--- src/rtl/miss_mem_arbiter.sv ---
// Arbitrates I$ and D$ miss traffic onto one memory port, one transaction in flight,
// with round-robin fairness and a response timeout that turns a hung access into a bus error.
module miss_mem_arbiter #(
    parameter int LINE_W  = 128,
    parameter int ADDR_W  = 20,
    parameter int THR_W   = 2,
    parameter int TIMEOUT = 64
) (
    input  logic              clock,
    input  logic              reset,
    input  logic              ic_req_valid,
    input  logic [ADDR_W-1:0] ic_req_addr,
    input  logic              ic_req_is_store,
    input  logic [LINE_W-1:0] ic_req_data,
    input  logic [THR_W-1:0]  ic_req_thread,
    input  logic              dc_req_valid,
    input  logic [ADDR_W-1:0] dc_req_addr,
    input  logic              dc_req_is_store,
    input  logic [LINE_W-1:0] dc_req_data,
    input  logic [THR_W-1:0]  dc_req_thread,
    output logic              ic_rsp_valid,
    output logic [LINE_W-1:0] ic_rsp_data,
    output logic              ic_rsp_error,
    output logic [THR_W-1:0]  ic_rsp_thread,
    output logic              dc_rsp_valid,
    output logic [LINE_W-1:0] dc_rsp_data,
    output logic              dc_rsp_error,
    output logic [THR_W-1:0]  dc_rsp_thread,
    output logic              mem_req_valid,
    input  logic              mem_req_ready,
    output logic [ADDR_W-1:0] mem_req_addr,
    output logic              mem_req_is_store,
    output logic [LINE_W-1:0] mem_req_data,
    input  logic              mem_rsp_valid,
    input  logic [LINE_W-1:0] mem_rsp_data,
    input  logic              mem_rsp_error,
    output logic              protocol_err
);
    localparam int CNT_W = $clog2(TIMEOUT);

    typedef enum logic [1:0] {IDLE, ISSUE, WAIT, RESP} state_e;

    state_e             state_q, state_d;
    logic               owner_q, owner_d;          // 0 = I$, 1 = D$
    logic               last_grant_q, last_grant_d;
    logic [CNT_W-1:0]   cnt_q, cnt_d;
    logic [LINE_W-1:0]  rdata_q, rdata_d;
    logic               rerr_q, rerr_d;
    logic               perr_q;

    logic [1:0]         req_v, slot_v, slot_st, drop;
    logic [ADDR_W-1:0]  req_addr [2];
    logic [ADDR_W-1:0]  slot_addr [2];
    logic               req_st [2];
    logic [LINE_W-1:0]  req_data [2];
    logic [LINE_W-1:0]  slot_data [2];
    logic [THR_W-1:0]   req_thr [2];
    logic [THR_W-1:0]   slot_thr [2];

    assign req_v       = {dc_req_valid, ic_req_valid};
    assign req_addr[0] = ic_req_addr;
    assign req_addr[1] = dc_req_addr;
    assign req_st[0]   = ic_req_is_store;
    assign req_st[1]   = dc_req_is_store;
    assign req_data[0] = ic_req_data;
    assign req_data[1] = dc_req_data;
    assign req_thr[0]  = ic_req_thread;
    assign req_thr[1]  = dc_req_thread;

    // One-deep pending slot per source; the owner's RESP clear is applied before a new capture.
    for (genvar gi = 0; gi < 2; gi++) begin : g_slot
        logic              clr, occ;
        logic              v_q, st_q;
        logic [ADDR_W-1:0] addr_q;
        logic [LINE_W-1:0] data_q;
        logic [THR_W-1:0]  thr_q;

        assign clr      = (state_q == RESP) && (owner_q == 1'(gi));
        assign occ      = v_q && !clr;
        assign drop[gi] = req_v[gi] && occ;

        always_ff @(posedge clock or negedge reset) begin
            if (!reset) begin
                v_q    <= 1'b0;
                st_q   <= 1'b0;
                addr_q <= '0;
                data_q <= '0;
                thr_q  <= '0;
            end else begin
                if (clr) v_q <= 1'b0;
                if (req_v[gi] && !occ) begin
                    v_q    <= 1'b1;
                    st_q   <= req_st[gi];
                    addr_q <= req_addr[gi];
                    data_q <= req_data[gi];
                    thr_q  <= req_thr[gi];
                end
            end
        end

        assign slot_v[gi]    = v_q;
        assign slot_st[gi]   = st_q;
        assign slot_addr[gi] = addr_q;
        assign slot_data[gi] = data_q;
        assign slot_thr[gi]  = thr_q;
    end

    always_ff @(posedge clock or negedge reset) begin
        if (!reset) begin
            state_q      <= IDLE;
            owner_q      <= 1'b0;
            last_grant_q <= 1'b1;
            cnt_q        <= '0;
            rdata_q      <= '0;
            rerr_q       <= 1'b0;
            perr_q       <= 1'b0;
        end else begin
            state_q      <= state_d;
            owner_q      <= owner_d;
            last_grant_q <= last_grant_d;
            cnt_q        <= cnt_d;
            rdata_q      <= rdata_d;
            rerr_q       <= rerr_d;
            if (|drop) perr_q <= 1'b1;
        end
    end

    always_comb begin
        state_d      = state_q;
        owner_d      = owner_q;
        last_grant_d = last_grant_q;
        cnt_d        = cnt_q;
        rdata_d      = rdata_q;
        rerr_d       = rerr_q;
        case (state_q)
            IDLE: begin
                if (|slot_v) begin
                    owner_d      = (&slot_v) ? ~last_grant_q : slot_v[1];
                    last_grant_d = owner_d;
                    state_d      = ISSUE;
                end
            end
            ISSUE: begin
                if (mem_req_ready) begin
                    cnt_d   = '0;
                    state_d = WAIT;
                end
            end
            WAIT: begin
                cnt_d = cnt_q + CNT_W'(1);
                // A real response wins over a timeout landing in the same cycle.
                if (mem_rsp_valid) begin
                    rdata_d = slot_st[owner_q] ? '0 : mem_rsp_data;
                    rerr_d  = mem_rsp_error;
                    state_d = RESP;
                end else if (cnt_q == CNT_W'(TIMEOUT - 1)) begin
                    rdata_d = '0;
                    rerr_d  = 1'b1;
                    state_d = RESP;
                end
            end
            default: state_d = IDLE;
        endcase
    end

    always_comb begin
        mem_req_valid    = (state_q == ISSUE);
        mem_req_addr     = mem_req_valid ? slot_addr[owner_q] : '0;
        mem_req_is_store = mem_req_valid && slot_st[owner_q];
        mem_req_data     = mem_req_valid ? slot_data[owner_q] : '0;
        ic_rsp_valid     = (state_q == RESP) && !owner_q;
        dc_rsp_valid     = (state_q == RESP) && owner_q;
        ic_rsp_data      = ic_rsp_valid ? rdata_q : '0;
        ic_rsp_error     = ic_rsp_valid && rerr_q;
        ic_rsp_thread    = ic_rsp_valid ? slot_thr[0] : '0;
        dc_rsp_data      = dc_rsp_valid ? rdata_q : '0;
        dc_rsp_error     = dc_rsp_valid && rerr_q;
        dc_rsp_thread    = dc_rsp_valid ? slot_thr[1] : '0;
        protocol_err     = perr_q;
    end
endmodule

--- config.mk ---
export PLATFORM = ihp-sg13g2
export DESIGN_NAME = miss_mem_arbiter
export DESIGN_NICKNAME = d
export VERILOG_FILES = /design/src/rtl/miss_mem_arbiter.sv
export SDC_FILE = /design/constraint.sdc
export NUM_CORES = 1
export LEC_CHECK = 0
export BUFFER_PORTS_ARGS = -buffer_cell sg13g2_buf_2
export CAP_MARGIN = 20
export CORE_AREA = 20 20 352 355
export DETAILED_ROUTE_END_ITERATION = 8
export DIE_AREA = 0 0 372 375
export GPL_ROUTABILITY_DRIVEN = 0
export PLACE_DENSITY = 0.67
export SKIP_LAST_GASP = 1
export SYNTH_ARGS = -nofsm -noshare
export SYNTH_HDL_FRONTEND = slang
export SYNTH_SLANG_ARGS = --single-unit
--- constraint.sdc ---
create_clock -name clock -period 1.1 [get_ports clock]
set_clock_uncertainty 0.15 [all_clocks]
set_input_delay 0.055 -clock clock [delete_from_list [all_inputs] [get_ports clock]]
set_output_delay 0.055 -clock clock [all_outputs]
set_load 0.02 [all_outputs]
==> summary.md, run 1 <==
| Metric | Value |
|---|---|
| Result of the run | finished, violations left |
| Violations in the final reports | negative setup slack |
| Worst setup path class | flop to output pin |
| Endpoint of the worst-slack reg-to-reg timing path | g_slot[1].data_q[108] |
| Number of cells produced by synthesis | 2512 |
| Post-detailed-route wirelength per cell | 43.2 microns |
| Complex-gate fraction of the synthesized area | 6.15% |
| Total count of max-transition violations in the final report | 0 |
| Power share of the combinational group | 46.9% |
| Launching point of the worst reg2reg path | state_q[0] |
| Area fraction of the dominant cell type after synthesis | between 40% and 50% |
| Summed negative setup slack over all endpoints | -208000 ps |
| Dominant combinational cell family by area after synthesis | simple AND/OR/NAND/NOR gates |
| Count of nets after finishing | 4659 |
| Max clock buf depth | 3 |
| Portion of the clock cycle consumed by the worst path in the final layout | 137% |
| Synth cell types | 27 |
| Dominant cells by area after synthesis | dfrbpq_1 50%, mux2_1 13%, nand2_1 9.2% |
| First-pass GRT wire length | 228 mm |
| Final setup fails | about 850 |
| Sum of overflow across all layers after global routing | 0 |
| Effective utilization at floorplan | 40.1% |
| Pwr/cell area | 1290 nW/um^2 |
| Drt first-iter violations | 2558 |
| Worst Setup Slack, final | -403 ps |
| # rows | 87 |
| Height of the die | 375 microns |
| TritonCTS Buffers | 65 |
| Via count of the first global-routing pass | 26460 |
| Library cell used as clock root buffer | buf_16 |
| Drt pass-1 iters | 5 |
| Launch instance of the worst min-delay path | mem_rsp_valid |
| Switching pwr | around 0.03 W |
| Global-route total usage across every layer | 14.4% |
| Maximum capacitance violations | 0 |
| Yosys synthesis warning count | 1 |
| Total inserted antenna cells | 0 |
| Register share of total power | 38.8% |
| Final HPWL from detailed placement | between 100 and 150 mm |
| Cell Count Post-Placement | 3679 |
| Via density per instance | 6.59 |
| Leading register cell type out of synthesis | dfrbpq_1 |
| Mapped Nets | roughly 2900 |
| Critical-path maximum fanout | 8 |
| Switching power as a share of total power | 31.1% |
| End point of the most critical hold path | rdata_q[41] |
| Number of max-fanout violations in the final report | 0 |
| Post-synth design cell area | between 40000 and 50000 sq um |
| RSZ-0062 raised after global routing | yes |
| Count of H-tree levels built during CTS | 3 |
| TritonCTS clock tree | done |
| IR Drop Worst-Case VDD | 25.4 mV |
| Maximum number of pins on one net before global-route repair | 9 |
| Achievable clock frequency | 0.665 GHz |
| Leak pwr | ~3200 nW |
| Commonest cells post-synth | 557 x nand2_1, 444 x dfrbpq_1, 308 x mux2_1 |
| Wire length on Metal2 | about 90 mm |
| Worst relative slew slack | about nine tenths |
| Number of I/O pins | 852 |
| Antenna viol nets, final | 0 |
| Mapped Avg Cell Area | about 17 sq um |
| Worst slew pin tran | approximately 250 ps |
| Cell with the most instances after synthesis | nand2_1 |
| Depth of the worst register-to-register path | 8 |
| Width of the die | 372 microns |
| Critical path endpoint category | output pin |
| Register clock-pin slew on the reported worst setup and hold paths | around 30 ps |
| Initial antenna violation count | 0 |
| Post-layout instance count excluding filler cells | 4221 |
| Simple-Gate Fraction of Synth Area | approximately a quarter |
| Tapcells inserted | 0 |
| Dominant cell type by area after synthesis | dfrbpq_1 |
| Metal4 wirelength from detailed routing | 16.5 mm |
| Total Die Area | between 100000 and 150000 sq um |
| Post-synthesis mux area share | 12.8% |
| Total wire length | 183 mm |
| Flip-flop and latch count after synthesis | 444 |
| Hold Path Stages | 6 |
| XOR/XNOR share of the synthesized area | 0% |
| DRC Markers | 0 |
| PortBufs | 851 |
| End-of-flow core utilization | 68.4% |
| Count of endpoints failing hold in the final timing report | 0 |
| Portion of the post-synthesis area used by sequential elements | 49.7% |
| Reg-to-reg setup timing slack | -300 ps |
| Arrival time at the worst endpoint | 1300 ps |
| Metal3 Routed Length | between 70 and 80 mm |
| Core region area | 109000 sq um |
| Clock latency reported for the late side of the worst-skew pair | 300 ps |
| Type of the most critical hold path | input port to flop |
| Vias after detailed routing | around 28000 |
| Synth-to-Final Area Change | 70.6% |
| Num Clock Sinks | 444 |
| Share of final-layout standard cells stronger than drive strength 1 | 38.3% |
| Clock network fraction of design power | between 10% and 20% |
| Critical path data required time | 890 ps |
| Kind of start point of the critical path | flop |
| Fin crit period | 1500 ps |
| Power Internal | about 0.066 W |
[worst max-delay path: stages, from the launching register on]
cell      delay (ps)
dfrbpq_2         210
nand3_1          110
buf_2            110
inv_4             40
buf_16           100
buf_16           100
buf_16            80
and2_1           120
buf_2            130
[layer usage]
layer / track usage, % / vias to the layer above / part of all wire, %
Metal3: 22.1 / 1907 / 41
Metal5: 0.0244 / - / 0.20
Metal2: 35.3 / 13703 / 49
Metal4: 1.46 / 45 / 9.1
Metal1: - / 12176 / -
[how the worst max path moves through the flow]
stage,depth (start not counted),slack (ps),startpoint,end
6_report,8,-400,state_q[0],dc_rsp_data[120]
5_1_grt,8,-540,state_q[0],mem_req_data[54]
4_1_cts,7,-430,owner_q,mem_req_is_store
3_5_place_dp,7,-480,owner_q,g_slot[1].data_q[67]
3_3_place_gp,7,-190,owner_q,mem_req_data[83]
2_1_floorplan,7,-80,owner_q,g_slot[1].addr_q[19]
[power groups by stage]
stage	clock network, W	registers [W]	logic (W)
finish	0.0138	0.0373	0.0452
global route	0.0143	0.0378	0.0468
CTS	0.0135	0.0363	0.0374
detailed placement	0	0.0363	0.0285
global placement	0	0.0362	0.0282
floorplan	0	0.0345	0.0184
[timing repair]
action                                  in CTS  in global routing
pin swaps                                   32                 10
setup buffers                               27                 20
hold buffers                               436                  0
gates cloned                                 0                  0
endpoints found under the setup margin     848                854
gates resized for setup                    525                349
hold endpoints to repair                   451                  0
[layout by cell type, fill, tap and decap left out, types with 88 or more instances in the layout]
| cell type | n |
|---|---|
| a21oi_2 | 141 |
| and2_1 | 175 |
| and2_2 | 88 |
| buf_1 | 160 |
| buf_16 | 168 |
| buf_2 | 696 |
| buf_8 | 407 |
| dfrbpq_1 | 441 |
| dlygate4sd3_1 | 436 |
| mux2_1 | 308 |
| nand2_1 | 518 |
| nand3_1 | 134 |
| nor2b_1 | 130 |
| o21ai_1 | 131 |
| or3_1 | 128 |
[stage by stage]
step | worst slack (ps) | area, sq um | hold slack, ps | total power, W
after global routing | -540 | 74700 | 60.1 | 0.0989
after CTS | -434 | 71100 | 17.5 | 0.0871
after floorplan | -80.4 | 44200 | 2.01 | 0.0529
after detailed placement | -475 | 55700 | 94.5 | 0.0648
final | -403 | 74700 | 83.4 | 0.0963
after global placement | -188 | 55700 | 93.3 | 0.0644
[final cells by class]
type	count	area (sq um)
Timing Repair Buffer	1872	29900
Clock inverter	1	10.9
Fill cell	4119	34400
Clock buffer	65	2950
Sequential cell	444	21800
Multi-Input combinational cell	1830	20000
Inverter	9	92.5
[cells by family after synthesis]
family	after synthesis
AND/OR/NAND/NOR	1230
flip-flops	444
AO/OA/AOI/OAI	292
buffers and inverters	238
multiplexers	308
[registers in the layout, indices dropped and copies added, names as in the netlist]
signal	count
rdata_q	128
last_grant_q	1
state_q	2
g_slot.thr_q	4
g_slot.data_q	256
rerr_q	1
owner_q	1
protocol_err	1
cnt_q	6
g_slot.v_q	2
g_slot.addr_q	40
g_slot.st_q	2
(Power assumes the default switching activity.)
==> run 2: changes to the inputs <==
- CELL_PAD_IN_SITES_DETAIL_PLACEMENT: not set -> 0
- CELL_PAD_IN_SITES_GLOBAL_PLACEMENT: not set -> 1
- CORE_AREA: 20 20 352 355 -> 20 20 365 368
- DIE_AREA: 0 0 372 375 -> 0 0 385 388
- PLACE_DENSITY: 0.67 -> not set
- PLACE_DENSITY_LB_ADDON: not set -> 0.1
==> summary.md, run 2 (same netlist as run 1, synthesis figures left out) <==
| Metric | Value |
|---|---|
| Result of the run | finished, violations left |
| Violations in the final reports | negative setup slack |
| Post-Place Worst Slack | -296 ps |
| Worst slew pin tran | 265 ps |
| IR Drop Worst-Case VDD | ~45 mV |
| Sum of overflow across all layers after global routing | 0 |
| Antenna viol nets, final | 0 |
| Fin crit period | approximately 1500 ps |
| Tapcells inserted | 0 |
| Count of H-tree levels built during CTS | 3 |
| Leak pwr | 3640 nW |
| Height of the die | 388 microns |
| Instance area after placement | 56200 sq um |
| Summed negative setup slack over all endpoints | -208550 ps |
| Delay of the slowest cell on the worst path | roughly 200 ps |
| Total non-filler cell area in the finished layout | 77200 sq um |
| Via count of the first global-routing pass | 25636 |
| Maximum number of pins on one net before global-route repair | 9 |
| Max FFs per register | around 260 |
| Kind of start point of the critical path | flop |
| Count of endpoints failing hold in the final timing report | 0 |
| Via density per instance | 5.81 |
| TritonCTS clock tree | done |
| Portion of the clock cycle consumed by the worst path in the final layout | 136% |
| Number of fillers in the final layout | between 5000 and 6000 |
| Total inserted antenna cells | 0 |
| Synth-to-Final Area Change | 76.4% |
| RSZ-0062 raised after global routing | yes |
| First-pass GRT wire length | 209 mm |
| Max clock buf depth | 3 |
| Worst relative slew slack | approximately nine tenths |
| PortBufs | 851 |
| Storage cell area | 21800 sq um |
| Crit path max-delay cell type | dfrbpq_2 |
| Achievable clock frequency | between 0.6 and 0.7 GHz |
| Library cell used as clock root buffer | buf_16 |
| Critical path data required time | 890 ps |
| Family with the most delay on the worst path | buffers and inverters |
| Number of max-fanout violations in the final report | 0 |
| Register name with the most flops | g_slot.data_q |
| Effective utilization at floorplan | about 37% |
| # rows | about 90 |
| DRC Markers | 0 |
| Count of nets after finishing | 4676 |
| Num Clock Sinks | 444 |
| Critical path endpoint category | output pin |
| Number of I/O pins | 852 |
| Register clock-pin slew on the reported worst setup and hold paths | 30 ps |
| Most used cells in the layout excluding fill and tap cells | 660 x buf_2, 493 x nand2_1, 441 x dfrbpq_1, 437 x dlygate4sd3_1, 428 x buf_8 |
| Final setup fails | about 850 |
| Total count of max-transition violations in the final report | 0 |
| Pwr/cell area | 1250 nW/um^2 |
| Width of the die | 385 microns |
| Core region area | 119000 sq um |
| Vias after detailed routing | 24638 |
| Biggest regs | g_slot.data_q: 256 flops, rdata_q: 128 flops, g_slot.addr_q: 40 flops |
| Cell mode on critical path | buf_8 |
| Arrival time at the worst endpoint | 1290 ps |
| Buffer and inverter count on the worst path | 7 |
| Clock latency reported for the late side of the worst-skew pair | 290 ps |
| Final HPWL from detailed placement | 114 mm |
| Worst setup path class | flop to output pin |
| Post-detailed-route wirelength per cell | 36.1 microns |
| Drt pass-1 iters | 5 |
| Critical-path maximum fanout | 8 |
| Type of the most critical hold path | input port to asynchronous set/reset pin |
| Total Die Area | between 100000 and 150000 sq um |
| Leading cell type in the layout, fill and taps excluded | buf_2 |
| Area occupied by multi-input gates | 20000 sq um |
| Drt first-iter violations | approximately 1600 |
| Global-route total usage across every layer | 12.2% |
| Initial antenna violation count | 1 |
| Worst Setup Slack, final | -398 ps |
| Share of final-layout standard cells stronger than drive strength 1 | a little under 40% |
| TritonCTS Buffers | 65 |
| Crit-path cells | buf_1 -> buf_8 -> buf_8 -> mux2_2 -> buf_8 -> buf_16 -> buf_16 -> and2_1 -> buf_8 |
| Maximum capacitance violations | 0 |
| Total wire length | between 150 and 200 mm |
[run 2: cell count changes in the layout (fill, tap and decap cells not counted), sizes merged]
cell and change:
buf +16, dlygate4sd3 +1
[run 2: worst min-delay path: stages]
cell    delay, ps
buf_2         130
buf_16        110
buf_8          90
[run 2: layer usage]
metal | global-route usage [%] | wire length (microns) | up-vias
Metal4 | 0.334 | 5020 | 12
Metal2 | 30.3 | 82200 | 11761
Metal1 | - | - | 12221
Metal5 | 0.0749 | 231 | -
Metal3 | 19.4 | 65500 | 644
[run 2: through the flow]
stage                     hold slack, ps  utilization (%)  total power (W)  instances
after floorplan                     2.01                -           0.0529       2512
after global placement              88.4             47.3           0.0649       3674
after detailed placement            94.5             47.4           0.0654       3679
after CTS                           15.7             62.3           0.0913       4218
after global routing                35.6             65.1            0.100       4238
final                               63.5             65.1           0.0968       4238
[run 2: final cells by class]
class | instances | share of cell area (%)
clock buffers | 65 | 3.82
clock inverters | 1 | 0.0141
inverters | 9 | 0.110
multi-input cells | 1830 | 26.0
flip-flops and latches | 444 | 28.2
repair buffers | 1889 | 41.9
[run 2: power breakdown]
group / total [W] / internal (W) / switching [W]
sequential: 0.0364 / 0.0324 / 0.00402
clock: 0.0135 / 0.00860 / 0.00490
combinational: 0.0469 / 0.0286 / 0.0183
[run 2: worst paths after layout]
check / end / slack, ps / from / depth (start not counted)
min in group clock: rdata_q[49] / 70 / mem_rsp_valid / 5
max in group asynchronous: g_slot[1].data_q[4] / 60 / reset / 6
worst min register to register: protocol_err / 150 / protocol_err / 1
worst min-delay path: g_slot[1].data_q[68] / 60 / reset / 3
worst max register to register: rdata_q[78] / -380 / owner_q / 11
worst max-delay path: mem_req_is_store / -400 / owner_q / 9
[run 2: what timing repair did]
action / 4_1_cts / 5_1_grt
hold buffers: 437 / 0
setup buffers: 39 / 36
pin swaps: 98 / 55
endpoints found under the setup margin: 838 / 855
hold endpoints to repair: 439 / 0
resized for setup: 660 / 350
==> run 3: changes to the inputs <==
- GPL_TIMING_DRIVEN: not set -> 0
==> summary.md, run 3 (same netlist as run 1, synthesis figures left out) <==
| Metric | Value |
|---|---|
| Worst setup path class | flop to flop |
| Critical path endpoint category | flop |
| Drt pass-1 iters | 5 |
| Total wire length | 155 mm |
| Maximum number of pins on one net before global-route repair | 11 |
| Portion of the clock cycle consumed by the worst path in the final layout | 149% |
| Drt first-iter violations | 1257 |
| Sum of overflow across all layers after global routing | 0 |
| Clock network fraction of design power | 15.4% |
| Fin crit period | between 1500 and 2000 ps |
| Via count of the first global-routing pass | 25961 |
| Worst slew pin tran | between 300 and 400 ps |
| PortBufs | 850 |
| Kind of start point of the critical path | flop |
| Number of I/O pins | about 850 |
| Count of H-tree levels built during CTS | 3 |
| Global-route total usage across every layer | 12.8% |
| Count of nets after finishing | around 4600 |
| Switching power as a share of total power | 29.0% |
| Switching pwr | 0.0255 W |
| Number of max-fanout violations in the final report | 0 |
| First-pass GRT wire length | 215 mm |
| Arrival time at the worst endpoint | 1670 ps |
| Leak pwr | 3800 nW |
| Register share of total power | between 40% and 50% |
| # rows | 91 |
| Share of final-layout standard cells stronger than drive strength 1 | between 30% and 40% |
| Area occupied by multi-input gates | 19300 sq um |
| Total inserted antenna cells | 0 |
| IR Drop Worst-Case VDD | 65.5 mV |
| Biggest regs | g_slot.data_q: 256 flops, rdata_q: 128 flops, g_slot.addr_q: 40 flops |
| TritonCTS Buffers | 65 |
| Achievable clock frequency | roughly 0.61 GHz |
| Final setup fails | 1195 |
| Count of endpoints failing hold in the final timing report | 0 |
| Type of the most critical hold path | input port to flop |
| Maximum capacitance violations | 0 |
| Synth-to-Final Area Change | 60.7% |
| Num Clock Sinks | 444 |
| Worst relative slew slack | 84.9% |
| Critical path data required time | 1130 ps |
| Vias after detailed routing | 24229 |
| Result of the run | finished, violations left |
| RSZ-0062 raised after global routing | yes |
| TritonCTS clock tree | done |
| Max clock buf depth | 3 |
| Leading cell type in the layout, fill and taps excluded | buf_2 |
| Total count of max-transition violations in the final report | 0 |
| Antenna viol nets, final | 0 |
| Max FFs per register | ~260 |
| Final HPWL from detailed placement | 122 mm |
| Most used cells in the layout excluding fill and tap cells | 825 x buf_2, 536 x nand2_1, 440 x dlygate4sd3_1, 438 x dfrbpq_1, 308 x mux2_1 |
| Effective utilization at floorplan | 36.9% |
| Width of the die | 385 microns |
| Power share of the combinational group | 43.6% |
| Library cell used as clock root buffer | buf_16 |
| Tapcells inserted | 0 |
| Storage cell area | 21800 sq um |
| DRC Markers | 0 |
| Post-detailed-route wirelength per cell | 36.8 microns |
| Core region area | 119000 sq um |
| Violations in the final reports | negative setup slack |
| Summed negative setup slack over all endpoints | -415260 ps |
| Pwr/cell area | 1250 nW/um^2 |
| Via density per instance | approximately 5.8 |
| Power Internal | approximately 0.063 W |
| Register clock-pin slew on the reported worst setup and hold paths | 30 ps |
| Worst Setup Slack, final | -539 ps |
| Critical-path maximum fanout | 8 |
| Initial antenna violation count | 1 |
| Register name with the most flops | g_slot.data_q |
| Worst hold-check slack | 68.6 ps |
| Height of the die | around 390 microns |
| Total Die Area | 149000 sq um |
| Clock latency reported for the late side of the worst-skew pair | ~300 ps |
| Number of fillers in the final layout | 6031 |
| End-of-flow core utilization | 59.3% |
[run 3: cell type report]
type | instances | area share (%)
sequential | 444 | 30.9
timing repair buffer | 1636 | 30.5
multi-input combinational | 1830 | 27.5
buffer | 219 | 6.72
clock buffer | 65 | 4.19
inverter | 9 | 0.124
clock inverter | 1 | 0.0155
[run 3: through the flow]
stage / worst slack, ps / std cells / cell area, sq um / total power [W]
after floorplan: -80.4 / 2512 / 44200 / 0.0529
after global placement: -5150 / 3362 / 51900 / 0.0632
after detailed placement: -947 / 3641 / 53900 / 0.0646
after CTS: -580 / 4171 / 66700 / 0.0828
after global routing: -645 / 4204 / 70300 / 0.0918
final: -539 / 4204 / 70300 / 0.0881
[run 3: repair_timing]
action,in CTS,in global routing
setup buffers,27,36
gates resized for setup,306,373
setup endpoints to repair,1193,1210
endpoints found under the hold margin,437,0
hold buffers,440,0
pin swaps,2,25
gates cloned,0,0
[run 3: critical path: stages (launching register included)]
cell and delay, ps:
dfrbpq_1 180, buf_8 80, buf_1 80, mux2_1 180, buf_8 90, buf_1 100, buf_16 100, buf_16 90
buf_8 80, buf_1 140, or3_1 190, nand3_1 50
[run 3: power groups by stage]
stage	Clock, W	Combinational, W	Sequential (W)
detailed placement	0	0.0285	0.0361
finish	0.0136	0.0384	0.0360
global route	0.0142	0.0408	0.0367
floorplan	0	0.0184	0.0345
CTS	0.0136	0.0332	0.0360
global placement	0	0.0268	0.0364
[run 3: routing by layer]
metal	routed length, microns	GRT usage [%]
Metal2	79200	30.3
Metal3	71700	21.5
Metal5	389	0.0658
Metal4	3510	0.286
[run 3: path summary, 6_finish.rpt]
check / slack [ps] / start / to / depth (start not counted)
worst max-delay path: -540 / owner_q / rdata_q[116] / 11
worst min-delay path: 70 / ic_req_valid / g_slot[0].data_q[77] / 5
worst max register to register: -540 / owner_q / rdata_q[116] / 11
worst min register to register: 150 / protocol_err / protocol_err / 1
max in group asynchronous: -440 / reset / g_slot[0].st_q / 6
min in group asynchronous: 330 / reset / rdata_q[48] / 3
